**src/rtl/icache_fill_pkg.sv**
```systemverilog
// rtl/icache_fill_pkg.sv - shared constants and state enum for the QSPI icache line fill
// Purpose : QSPI opcode and mode bytes, phase lengths and the fill FSM state type.
// Ports   : none (package).
package icache_fill_pkg;

  localparam logic [7:0] QSPI_CMD_QREAD = 8'hEB;
  localparam logic [7:0] MODE_XIP       = 8'hA0;
  localparam logic [7:0] MODE_NONE      = 8'hFF;

  localparam int CMD_NIBBLES  = 2;
  localparam int ADDR_NIBBLES = 6;
  localparam int MODE_NIBBLES = 2;
  // Two cycles after the last DATA sample: the low nibble of the last byte,
  // then its held high nibble.
  localparam int DRAIN_CYCLES = 2;

  typedef enum logic [2:0] {
    ST_IDLE,
    ST_CMD,
    ST_ADDR,
    ST_MODE,
    ST_DUMMY,
    ST_DATA,
    ST_DRAIN,
    ST_DONE
  } state_e;

  function automatic int max_int(input int a, input int b);
    return (a > b) ? a : b;
  endfunction

endpackage

```
**src/rtl/fill_swap.sv**
```systemverilog
// rtl/fill_swap.sv - nibble hold/reorder/strobe stage for the icache fill
// Purpose : flash returns each byte high nibble first; the cache wants low
//           nibble first. The high nibble is held, the low nibble is emitted
//           the cycle after it is sampled, and the held high nibble follows.
// Ports   : clk, reset (sync, active high)
//           sample_i  - qspi_in is a valid data nibble this cycle
//           nib_i     - nibble from flash
//           dread_o   - reordered nibble to the cache
//           wstrobe_o - dread_o valid
module fill_swap (
  input  logic       clk,
  input  logic       reset,
  input  logic       sample_i,
  input  logic [3:0] nib_i,
  output logic [3:0] dread_o,
  output logic       wstrobe_o
);

  logic [3:0] hold_q, hold_d;
  logic [3:0] dread_q, dread_d;
  logic       strobe_q, strobe_d;
  logic       phase_q, phase_d;   // 0: next sample is a high nibble
  logic       pend_q, pend_d;     // held high nibble still owed to the cache

  always_comb begin
    hold_d   = hold_q;
    dread_d  = dread_q;
    strobe_d = 1'b0;
    pend_d   = 1'b0;
    phase_d  = sample_i ? ~phase_q : 1'b0;

    if (sample_i && !phase_q) begin
      hold_d = nib_i;
    end

    // In a continuous burst a low-nibble sample never coincides with a
    // pending high nibble, so the two branches keep the strobe gap-free.
    if (sample_i && phase_q) begin
      dread_d  = nib_i;
      strobe_d = 1'b1;
      pend_d   = 1'b1;
    end else if (pend_q) begin
      dread_d  = hold_q;
      strobe_d = 1'b1;
    end
  end

  always_ff @(posedge clk) begin
    if (reset) begin
      hold_q   <= '0;
      dread_q  <= '0;
      strobe_q <= 1'b0;
      phase_q  <= 1'b0;
      pend_q   <= 1'b0;
    end else begin
      hold_q   <= hold_d;
      dread_q  <= dread_d;
      strobe_q <= strobe_d;
      phase_q  <= phase_d;
      pend_q   <= pend_d;
    end
  end

  assign dread_o   = dread_q;
  assign wstrobe_o = strobe_q;

endmodule

```
**src/rtl/icache_fill.sv**
```systemverilog
// rtl/icache_fill.sv - QPI quad-read line fill engine for the instruction cache
// Purpose : on a miss, reads one cache line from QSPI flash (EB command,
//           24-bit address, mode byte, dummy cycles, data) and streams it to
//           the cache one nibble per cycle, low nibble of each byte first.
// Config  : ICACHE_FILL_XIP_EN - send mode A0 and skip the command phase on
//           later fills (continuous read); undefined: mode FF, command always.
// Ports   : clk, reset (sync, active high)
//           pull      - cache miss request       tag       - miss line address
//           dread     - fill nibble              wstrobe_d - fill nibble valid
//           busy      - fill in progress
//           qspi_cs_n - flash select (low)       qspi_out  - nibble to flash
//           qspi_oe   - per-lane output enable   qspi_in   - nibble from flash
module icache_fill
  import icache_fill_pkg::*;
#(
  parameter int LINE_LENGTH = 4,
  parameter int PA          = 22,
  parameter int DUMMY       = 4
) (
  input  logic                                 clk,
  input  logic                                 reset,
  input  logic                                 pull,
  input  logic [PA-$clog2(LINE_LENGTH)-1:0]    tag,
  output logic [3:0]                           dread,
  output logic                                 wstrobe_d,
  output logic                                 busy,
  output logic                                 qspi_cs_n,
  output logic [3:0]                           qspi_out,
  output logic [3:0]                           qspi_oe,
  input  logic [3:0]                           qspi_in
);

  localparam int LW          = $clog2(LINE_LENGTH);
  localparam int TW          = PA - LW;
  localparam int DATA_CYCLES = 2 * LINE_LENGTH;
  localparam int MAXC        = max_int(max_int(DATA_CYCLES, DUMMY), ADDR_NIBBLES);
  localparam int CW          = $clog2(MAXC) + 1;

  localparam logic [CW-1:0] CMD_LAST   = CW'(CMD_NIBBLES - 1);
  localparam logic [CW-1:0] ADDR_LAST  = CW'(ADDR_NIBBLES - 1);
  localparam logic [CW-1:0] MODE_LAST  = CW'(MODE_NIBBLES - 1);
  localparam logic [CW-1:0] DUMMY_LAST = CW'(DUMMY - 1);
  localparam logic [CW-1:0] DATA_LAST  = CW'(DATA_CYCLES - 1);
  localparam logic [CW-1:0] DRAIN_LAST = CW'(DRAIN_CYCLES - 1);

`ifdef ICACHE_FILL_XIP_EN
  localparam logic [7:0] MODE_BYTE = MODE_XIP;
  localparam logic       XIP_EN    = 1'b1;
`else
  localparam logic [7:0] MODE_BYTE = MODE_NONE;
  localparam logic       XIP_EN    = 1'b0;
`endif

  state_e          state_q, state_d;
  logic [CW-1:0]   cnt_q, cnt_d;
  logic [TW-1:0]   tag_q, tag_d;
  logic            xip_q, xip_d;

  logic [23:0]     addr_w;
  logic [3:0]      addr_nib;

  always_comb begin
    state_d = state_q;
    cnt_d   = cnt_q + 1'b1;
    tag_d   = tag_q;
    xip_d   = xip_q;

    unique case (state_q)
      ST_IDLE: begin
        cnt_d = '0;
        if (pull) begin
          tag_d   = tag;
          state_d = xip_q ? ST_ADDR : ST_CMD;
        end
      end
      ST_CMD: begin
        if (cnt_q == CMD_LAST) begin
          state_d = ST_ADDR;
          cnt_d   = '0;
        end
      end
      ST_ADDR: begin
        if (cnt_q == ADDR_LAST) begin
          state_d = ST_MODE;
          cnt_d   = '0;
        end
      end
      ST_MODE: begin
        if (cnt_q == MODE_LAST) begin
          state_d = ST_DUMMY;
          cnt_d   = '0;
          xip_d   = XIP_EN;
        end
      end
      ST_DUMMY: begin
        if (cnt_q == DUMMY_LAST) begin
          state_d = ST_DATA;
          cnt_d   = '0;
        end
      end
      ST_DATA: begin
        if (cnt_q == DATA_LAST) begin
          state_d = ST_DRAIN;
          cnt_d   = '0;
        end
      end
      ST_DRAIN: begin
        if (cnt_q == DRAIN_LAST) begin
          state_d = ST_DONE;
          cnt_d   = '0;
        end
      end
      // One cycle with pull ignored: the miss that started this fill may
      // still be visible while the cache valid bit settles.
      ST_DONE: begin
        state_d = ST_IDLE;
        cnt_d   = '0;
      end
      default: begin
        state_d = ST_IDLE;
        cnt_d   = '0;
      end
    endcase
  end

  always_ff @(posedge clk) begin
    if (reset) begin
      state_q <= ST_IDLE;
      cnt_q   <= '0;
      tag_q   <= '0;
      xip_q   <= 1'b0;
    end else begin
      state_q <= state_d;
      cnt_q   <= cnt_d;
      tag_q   <= tag_d;
      xip_q   <= xip_d;
    end
  end

  // Byte address of the line, zero-extended to the 24-bit flash address.
  assign addr_w = 24'({tag_q, {LW{1'b0}}});

  always_comb begin
    addr_nib = 4'h0;
    unique case (cnt_q[2:0])
      3'd0:    addr_nib = addr_w[23:20];
      3'd1:    addr_nib = addr_w[19:16];
      3'd2:    addr_nib = addr_w[15:12];
      3'd3:    addr_nib = addr_w[11:8];
      3'd4:    addr_nib = addr_w[7:4];
      3'd5:    addr_nib = addr_w[3:0];
      default: addr_nib = 4'h0;
    endcase
  end

  always_comb begin
    qspi_out  = 4'h0;
    qspi_oe   = 4'h0;
    qspi_cs_n = 1'b1;
    unique case (state_q)
      ST_CMD: begin
        qspi_cs_n = 1'b0;
        qspi_oe   = 4'hF;
        qspi_out  = cnt_q[0] ? QSPI_CMD_QREAD[3:0] : QSPI_CMD_QREAD[7:4];
      end
      ST_ADDR: begin
        qspi_cs_n = 1'b0;
        qspi_oe   = 4'hF;
        qspi_out  = addr_nib;
      end
      ST_MODE: begin
        qspi_cs_n = 1'b0;
        qspi_oe   = 4'hF;
        qspi_out  = cnt_q[0] ? MODE_BYTE[3:0] : MODE_BYTE[7:4];
      end
      ST_DUMMY, ST_DATA: begin
        qspi_cs_n = 1'b0;
      end
      default: begin
        qspi_cs_n = 1'b1;
      end
    endcase
  end

  assign busy = (state_q != ST_IDLE);

  fill_swap u_swap (
    .clk       (clk),
    .reset     (reset),
    .sample_i  (state_q == ST_DATA),
    .nib_i     (qspi_in),
    .dread_o   (dread),
    .wstrobe_o (wstrobe_d)
  );

endmodule

```
**config.mk**
```make
export PLATFORM = ihp-sg13g2
export DESIGN_NAME = icache_fill
export DESIGN_NICKNAME = d
export VERILOG_FILES = /design/src/rtl/icache_fill_pkg.sv /design/src/rtl/fill_swap.sv /design/src/rtl/icache_fill.sv
export SDC_FILE = /design/constraint.sdc
export NUM_CORES = 1
export LEC_CHECK = 0
export ABC_CLOCK_PERIOD_IN_PS = 1700
export BUFFER_PORTS_ARGS = -buffer_cell sg13g2_buf_2
export CAP_MARGIN = 10
export CORE_MARGIN = 25
export CORE_UTILIZATION = 59
export CTS_CLUSTER_DIAMETER = 30
export DETAILED_ROUTE_END_ITERATION = 10
export PLACE_DENSITY = 0.86
export RECOVER_POWER = 50
export SLEW_MARGIN = 20
export SYNTH_ARGS = -nofsm -noshare
export SYNTH_HDL_FRONTEND = slang
export SYNTH_SLANG_ARGS = --single-unit
```
**constraint.sdc**
```tcl
create_clock -name clk -period 1.7 [get_ports clk]
set_input_delay 0.51 -clock clk [delete_from_list [all_inputs] [get_ports clk]]
set_output_delay 0.51 -clock clk [all_outputs]
set_load 0.1 [all_outputs]
```
==> impl_metrics.toml, run 1 <==
[sta]
period_share_pct = 103.3
maxSlewViolCount = 0
fin_skew_ns = 0.005278
worst_pin_slew_ns = 0.4411
final.min_clock_period_ns = 1.756
rsz0062_at_grt = "true"
drv_fanout = 0
finalHoldViolations = 0
layout_setup_ws_ns = -0.05573
finalSetupViolCount = 1
timing.fmax_ghz = 0.5696
max_slew_margin_pct = 82.41

[finish]
fin_nets = 362
n_fill_cell = 263
syn_to_final_growth_pct = 24.01
diodes = 0
multi_input_area_um2 = 1671
drive_gt1_share_pct = 18.81
final_cells = 335
seq_area_um2 = 1865

[route]
wire_per_inst_um = 22.77
drtPass1Iterations = 4
routed_wl_um = 7627
first_iter_violations = 104
vias_per_cell = 5.642
drc = 0
ant_nets = 0
vias = 1890

[clock_tree]
clk_latency_ns = 0.22
cts.sinks = 38
cts_root_buf = "buf_4"
htreeDepth = 3
cts_tree = "done"
cts_buffers = 9
path_clk_slew_ns = 0.04
clock_path_buffers = 2
ctsHoldBuffers = 0

[setup_path]
cp-end-kind = "primary output"
critPathKind = "register to primary output"
path_delay_family = "compound AO/OA/AOI/OAI gates"
timing.rr.start = "state_q[0]"
timing.rr.end = "tag_q[11]"
crit_buf_inv = 2
crit_slowest_cell = "a221oi_1"
path_common_cell = "a221oi_1"
reg2reg_slack_ns = 0.24
slowest_delay_ns = 0.28
cp_max_fo = 3
crit_arrival_ns = 1.25
path_depth = 6
required_ns = 1.19
cp_cell_sequence = "buf_1 -> nor2b_2 -> a221oi_1 -> a21o_1 -> a221oi_1 -> buf_16"
startpoint_type = "register"
rr_worst_depth = 7

[job]
drv_cap = 0

[pwr]
power_density_nw_per_um2 = 429.2
ir_worst_vdd_mv = 4.135
finalPower_w = 0.002007
leakage_nw = 107.6

[die]
num_io_pins = 42
core_area_um2 = 5988
dieHeight_um = 129.9
die_area_um2 = 16880
floorplan.initialDensity_pct = 62.97
die_x_um = 129.9
tap_cells = 0
rows = 20

[synthesis]
syn_area_per_cell_um2 = 15.98
syn_area_um2 = 3770
synth_cells = 236
dominantRegCellSynth = "dfrbpq_1"
synth_cell_types = 31
netlist.area_leader.share_pct = 49.38
yosys-top-cells-count = "46 x nand2_1, 38 x dfrbpq_1, 35 x a21oi_1"
seq_area_frac_synth_pct = 49.38
ys_ff_latch = 38
synthTopCellsByArea = "dfrbpq_1 49%, nand2_1 8.9%, a21oi_1 8.4%, mux2_1 5.8%, nor2b_1 3.1%"
yosysWarnings = 1
yosysTopAreaCell = "dfrbpq_1"
yosysMostFrequentCell = "nand2_1"

[grt]
grt_max_degree = 9
grt_pass1_vias = 1970
antenna_found_initial = 0
grt_pass1_wl_um = 12280
gr-total-overflow = 0
track_usage_pct = 6.361

[worst_hold_path]
min_delay_path_depth = 2
worstHoldStart = "tag_q[3]"
min_to = "tag_q[3]"
hold_path_class = "register to register"

[place]
io_buffer_count = 41
dp.cells = 320
dp_hpwl_um = 5915
gp_congestion = 0.5062

[outcome]
violations = "setup timing"
outcome = "complete, but fails checks"
-- repair_timing --
item | 4_1_cts | 5_1_grt
gates resized for setup | 3 | 1
endpoints found under the setup margin | 4 | 4
setup buffers | 3 | 1
pin swaps | 1 | 2
-- cell usage in the layout (no fill, tap or decap), drive strengths merged --
cell type / instances
nor4: 2
nand2b: 4
or4: 2
buf: 78
xnor2: 1
nor3: 9
or2: 1
nor2: 13
a21oi: 37
mux2: 12
nand4: 1
a221oi: 4
tiehi: 38
or3: 1
o21ai: 7
inv: 10
nand3: 1
nor2b: 16
a21o: 1
a22oi: 7
and3: 2
and2: 4
dfrbpq: 38
nand2: 46
-- state kept, by name, indices dropped and copies added, names as in the netlist --
name,flops
u_swap.hold_q,4
u_swap.dread_o,4
u_swap.phase_q,1
state_q,3
tag_q,20
u_swap.pend_q,1
u_swap.wstrobe_o,1
cnt_q,4
-- worst register-to-register path: stages, from the launching register on --
cell and delay, ns:
dfrbpq_1 0.24, buf_1 0.17, nor3_2 0.12, buf_1 0.13
and2_1 0.25, buf_1 0.20, nand2_1 0.10, a21oi_1 0.10
-- kinds of logic (layout without fill, tap and decap cells) --
family | after synthesis | after routing | share of synthesized area (%)
xor gates and xnor gates | 1 | 1 | 0.3850
and+or+nand+nor | 102 | 102 | 23.25
other | 1 | 38 | 0.1925
DFF | 38 | 38 | 49.38
AOI/OAI and AO/OA | 56 | 56 | 14.77
buffers and inverters | 26 | 88 | 6.256
muxes | 12 | 12 | 5.775
-- routing by layer --
| metal | vias up | track usage, % | wire [um] |
|---|---|---|---|
| Metal5 | - | 0 | 5 |
| Metal4 | 2 | 0 | 357 |
| Metal3 | 68 | 9.726 | 3353 |
| Metal2 | 829 | 16.48 | 3910 |
| Metal1 | 991 | - | - |
-- worst max path at each step --
stage              from           to
3_5_place_dp   cnt_q[1]  qspi_out[2]
6_report       cnt_q[2]  qspi_out[2]
3_3_place_gp   cnt_q[1]  qspi_out[2]
4_1_cts        cnt_q[2]  qspi_out[2]
2_1_floorplan  cnt_q[2]  qspi_out[2]
5_1_grt        cnt_q[2]  qspi_out[2]
-- stage by stage --
stage | area, um2 | util, % | hold slack, ns | setup TNS, ns | setup slack, ns
global placement | 4505 | 75.24 | 0.2857 | 0 | 0.07886
global route | 4676 | 78.09 | 0.3234 | -0.3414 | -0.1449
CTS | 4676 | 78.09 | 0.3059 | -0.08257 | -0.08257
finish | 4676 | 78.09 | 0.3011 | -0.05573 | -0.05573
detailed placement | 4505 | 75.24 | 0.2930 | 0 | 0.06423
floorplan | 4048 | - | 0.2755 | -0.6822 | -0.3976
-- power by group --
group	total, W	internal (W)	switching [W]
registers	0.00128	0.00126	0.0000203
clock network	0.000397	0.000197	0.000199
logic	0.000331	0.000112	0.000219
-- layout make-up --
class                   count  area share (%)
flip-flops and latches     38           39.89
repair buffers             69           14.51
multi-input cells         171           35.74
inverters                   8          0.9313
tie cells                  38           5.898
clock inverters             2          0.2328
clock buffers               9           2.794
Note: power is estimated with default switching activity, not from simulation.
==> run 2, diff against run 1 <==
CORE_UTILIZATION = 45   (was 59)
PLACE_DENSITY = 0.68   (was 0.86)
==> run 2 against run 1 <==
Against the previous run: final area rose by 1.3%; non-clock buffer count grew 1; largest cell class unchanged; largest power group unchanged; the flow still finishes with violations (setup timing); wire length rose by 2.3%; flip-flop and latch count stayed put.
==> impl_metrics.toml, run 2 (synthesis gave the netlist of run 1 again) <==
[die]
dieHeight_um = 141.5
die_area_um2 = 20030
floorplan.initialDensity_pct = 47.80
core_area_um2 = 7887
die_x_um = 141.5
tap_cells = 0
num_io_pins = 42
rows = 23

[clock_tree]
cts_root_buf = "buf_4"
ctsHoldBuffers = 0
cts_buffers = 9
cts_tree = "done"
clock_path_buffers = 2
path_clk_slew_ns = 0.04
clk_latency_ns = 0.23
htreeDepth = 3
cts.sinks = 38

[worst_hold_path]
worstHoldStart = "tag_q[19]"
hold_path_class = "register to register"
min_delay_path_depth = 2
min_to = "tag_q[19]"

[sta]
maxSlewViolCount = 0
finalHoldViolations = 0
finalSetupViolCount = 1
period_share_pct = 104.1
timing.fmax_ghz = 0.5653
final.min_clock_period_ns = 1.769
fin_skew_ns = 0.007176
rsz0062_at_grt = "true"
drv_fanout = 0
worst_pin_slew_ns = 0.3100
max_slew_margin_pct = 87.64
layout_setup_ws_ns = -0.06889

[route]
wire_per_inst_um = 23.22
vias = 1806
routed_wl_um = 7803
ant_nets = 0
drtPass1Iterations = 4
vias_per_cell = 5.375
first_iter_violations = 91
drc = 0

[finish]
drive_gt1_share_pct = 22.02
final_common_cell = "nand2_1"
syn_to_final_growth_pct = 25.65
fin_nets = 363
final_cells = 336
regMostFlops = "tag_q"
largest_reg_flops = 20
layout_common_cells = "45 x nand2_1, 42 x buf_2, 38 x tiehi"
diodes = 0

[grt]
grt_pass1_wl_um = 11880
antenna_found_initial = 0
gr-total-overflow = 0
track_usage_pct = 5.531
grt_max_degree = 9
grt_pass1_vias = 1889

[setup_path]
required_ns = 1.19
timing.rr.start = "state_q[0]"
cp_max_fo = 4
reg2reg_slack_ns = 0.43
path_common_cell = "a221oi_1"
cp-end-kind = "primary output"
timing.rr.end = "tag_q[13]"
slowest_delay_ns = 0.29
crit_arrival_ns = 1.26
startpoint_type = "register"
critPathKind = "register to primary output"
cp_cell_sequence = "nor2b_2 -> a221oi_1 -> a21o_1 -> a221oi_1 -> buf_16"
crit_slowest_cell = "a221oi_1"
rr_worst_depth = 7

[place]
dp.cells = 321
io_buffer_count = 41
gp_congestion = 0.4873
dp_hpwl_um = 6202

[job]
drv_cap = 0

[pwr]
leakage_nw = 216.4
finalPower_w = 0.002019
power_density_nw_per_um2 = 426.2
ir_worst_vdd_mv = 6.706

[outcome]
outcome = "complete, but fails checks"
violations = "setup timing"
run 2: power by group:
part           internal, W  total, W  switching [W]
Combinational     0.000118  0.000339       0.000220
Sequential         0.00126   0.00128      0.0000214
Clock             0.000197  0.000399       0.000202
run 2: worst max-delay path by stage:
| stage | cells after the start | from | slack, ns | to |
|---|---|---|---|---|
| final | 5 | cnt_q[1] | -0.07 | qspi_out[2] |
| after detailed placement | 5 | cnt_q[1] | 0.09 | qspi_out[2] |
| after global routing | 5 | cnt_q[1] | -0.16 | qspi_out[2] |
| after CTS | 5 | cnt_q[1] | -0.09 | qspi_out[2] |
| after floorplan | 5 | cnt_q[2] | -0.40 | qspi_out[2] |
| after global placement | 5 | cnt_q[1] | 0.13 | qspi_out[2] |
run 2: area by class of cell:
type                       instances  area (um2)
fill                             446        3150
sequential                        38        1869
multi-input combinational        171        1686
timing repair buffer              70       722.1
tie                               38       275.8
clock buffer                       9       130.6
inverter                           8       43.55
clock inverter                     2       10.89
run 2: through the flow:
stage / hold slack (ns) / utilization, % / setup slack [ns] / TNS [ns] / area, um2
3_3_place_gp: 0.2874 / 57.42 / 0.1278 / 0 / 4529
6_report: 0.3013 / 60.06 / -0.06889 / -0.06889 / 4737
3_5_place_dp: 0.2927 / 57.51 / 0.08654 / 0 / 4536
2_1_floorplan: 0.2755 / - / -0.3976 / -0.6822 / 4048
4_1_cts: 0.3039 / 59.63 / -0.08916 / -0.1379 / 4703
5_1_grt: 0.3201 / 60.06 / -0.1589 / -0.2767 / 4737
run 2: what timing repair did:
item,in CTS,in global routing
hold endpoints to repair,0,0
endpoints found under the setup margin,4,8
gates resized for setup,2,12
setup buffers,3,1
pin swaps,2,2
run 2: per-layer routing:
layer | vias to the layer above | track usage, % | routed length (um)
Metal1 | 993 | - | -
Metal2 | 792 | 14.38 | 4454
Metal3 | 21 | 8.440 | 3267
Metal4 | 0 | 0 | 81
Metal5 | - | 0 | 0
run 2: critical path: cells and delay by family (launching register included):
family | cells | cell delay (ns)
compound gates | 3 | 0.53
buf+inv | 1 | 0.17
flops | 1 | 0.20
simple gates | 1 | 0.14
==> run 3, diff against run 2 <==
TNS_END_PERCENT = 10   (was default)
==> run 3 against run 2 <==
Against the previous run: the flow still finishes with violations (setup timing); clock-buffer cell count unchanged; worst hold slack about the same; first-iteration DRC count up 8.8%; setup slack better by 0.046 ns; register-to-register slack worse by 0.18 ns; non-clock buffer count unchanged; final area down 1.2%; combinational power down 2%; die area unchanged; via count up 2.0%; fmax up 2.7%; wire length down 4.9%; critical path type unchanged; largest cell class unchanged.
==> impl_metrics.toml, run 3 (synthesis gave the netlist of run 1 again) <==
[sta]
max_slew_margin_pct = 81.70
setup-tns-final_ns = -0.02287
drv_fanout = 0
period_share_pct = 101.3
final.min_clock_period_ns = 1.723
timing.fmax_ghz = 0.5804
finalSetupViolCount = 1
fin_skew_ns = 0.004695
layout_setup_ws_ns = -0.02287
rsz0062_at_grt = "true"
finalHoldViolations = 0
maxSlewViolCount = 0
worst_pin_slew_ns = 0.4589

[route]
vias_per_cell = 5.485
wire_per_inst_um = 22.09
first_iter_violations = 99
drc = 0
ant_nets = 0
wirelength_metal2_um = 4070
metal4RoutedLength_um = 120
dr_wl_metal3_um = 3231
routed_wl_um = 7423
drtPass1Iterations = 4
top_layer = "Metal4"
vias = 1843

[finish]
n_fill_cell = 444
final_common_cell = "nand2_1"
drive_gt1_share_pct = 17.26
final_core_util_pct = 59.35
layout_common_cells = "46 x nand2_1, 38 x tiehi, 36 x dfrbpq_1"
syn_to_final_growth_pct = 24.16
largest_reg_flops = 20
fin_nets = 363
regMostFlops = "tag_q"
diodes = 0

[grt]
grt_max_degree = 9
track_usage_pct = 5.409
grt_pass1_vias = 1892
antenna_found_initial = 0
gr-total-overflow = 0
grt_pass1_wl_um = 11820

[clock_tree]
cts.sinks = 38
htreeDepth = 3
ctsHoldBuffers = 0
cts_root_buf = "buf_4"
path_clk_slew_ns = 0.04
cts_tree = "done"
cts_buffers = 9
clk_latency_ns = 0.22
clock_path_buffers = 2

[setup_path]
cp-end-kind = "primary output"
crit_arrival_ns = 1.21
critPathKind = "register to primary output"
required_ns = 1.19
cp_max_fo = 4
reg2reg_slack_ns = 0.25
startpoint_type = "register"

[die]
num_io_pins = 42
die_area_um2 = 20030
floorplan.initialDensity_pct = 47.80
dieHeight_um = 141.5
die_x_um = 141.5
tap_cells = 0
core_area_um2 = 7887
rows = 23

[pwr]
finalPower_w = 0.002010
leakage_nw = 220.9
power_density_nw_per_um2 = 429.3
ir_worst_vdd_mv = 6.413

[worst_hold_path]
hold_path_class = "register to register"

[job]
drv_cap = 0

[place]
io_buffer_count = 41
dp_hpwl_um = 6019
gp_congestion = 0.4929
dp_slack_ns = 0.04019

[outcome]
outcome = "complete, but fails checks"
violations = "setup timing"
## run 3: stage by stage
stage          hold WS [ns]  std cells  instance area (um2)
2_1_floorplan        0.2755        273                 4044
3_5_place_dp         0.2932        321                 4512
3_3_place_gp         0.2894        321                 4512
5_1_grt              0.3193        336                 4681
6_report             0.3016        336                 4681
4_1_cts              0.3047        336                 4694
## run 3: repair_timing
action | 4_1_cts | 5_1_grt
setup buffers | 4 | 0
gates resized for setup | 4 | 3
setup endpoints to repair | 4 | 4
endpoints found under the hold margin | 0 | 0
pin swaps | 2 | 1
## run 3: path summary, 6_finish.rpt
kind	endpoint	cells past startpoint	startpoint
setup / recovery	qspi_out[2]	5	cnt_q[1]
hold / removal	tag_q[11]	2	tag_q[11]
setup reg to reg	u_swap.hold_q[2]	6	state_q[0]
hold reg to reg	tag_q[11]	2	tag_q[11]
## run 3: worst max-delay path, cell delays in order, from the launching register on
cell	delay, ns
dfrbpq_2	0.21
nor2b_2	0.13
a221oi_1	0.09
a21o_1	0.13
a221oi_1	0.27
buf_16	0.17
## run 3: layout make-up
class / count / area (um2) / area share [%]
clock buffers: 9 / 130.6 / 2.791
clock inverters: 2 / 10.89 / 0.2326
inverters: 8 / 43.55 / 0.9302
multi-input cells: 171 / 1658 / 35.43
flip-flops and latches: 38 / 1865 / 39.84
tie cells: 38 / 275.8 / 5.891
repair buffers: 70 / 696.7 / 14.88
## run 3: report_power, final
group | switching [W] | internal [W] | total (W)
Sequential | 0.0000187 | 0.00126 | 0.00128
Combinational | 0.000217 | 0.000115 | 0.000332
Clock | 0.000203 | 0.000197 | 0.000400
Total | 0.000438 | 0.00157 | 0.00201
## run 3: per-layer routing
metal   global-route usage (%)  vias up
Metal1                       -      995
Metal2                   13.94      822
Metal3                   8.351       26
Metal4                       0        0
Metal5                       0        -
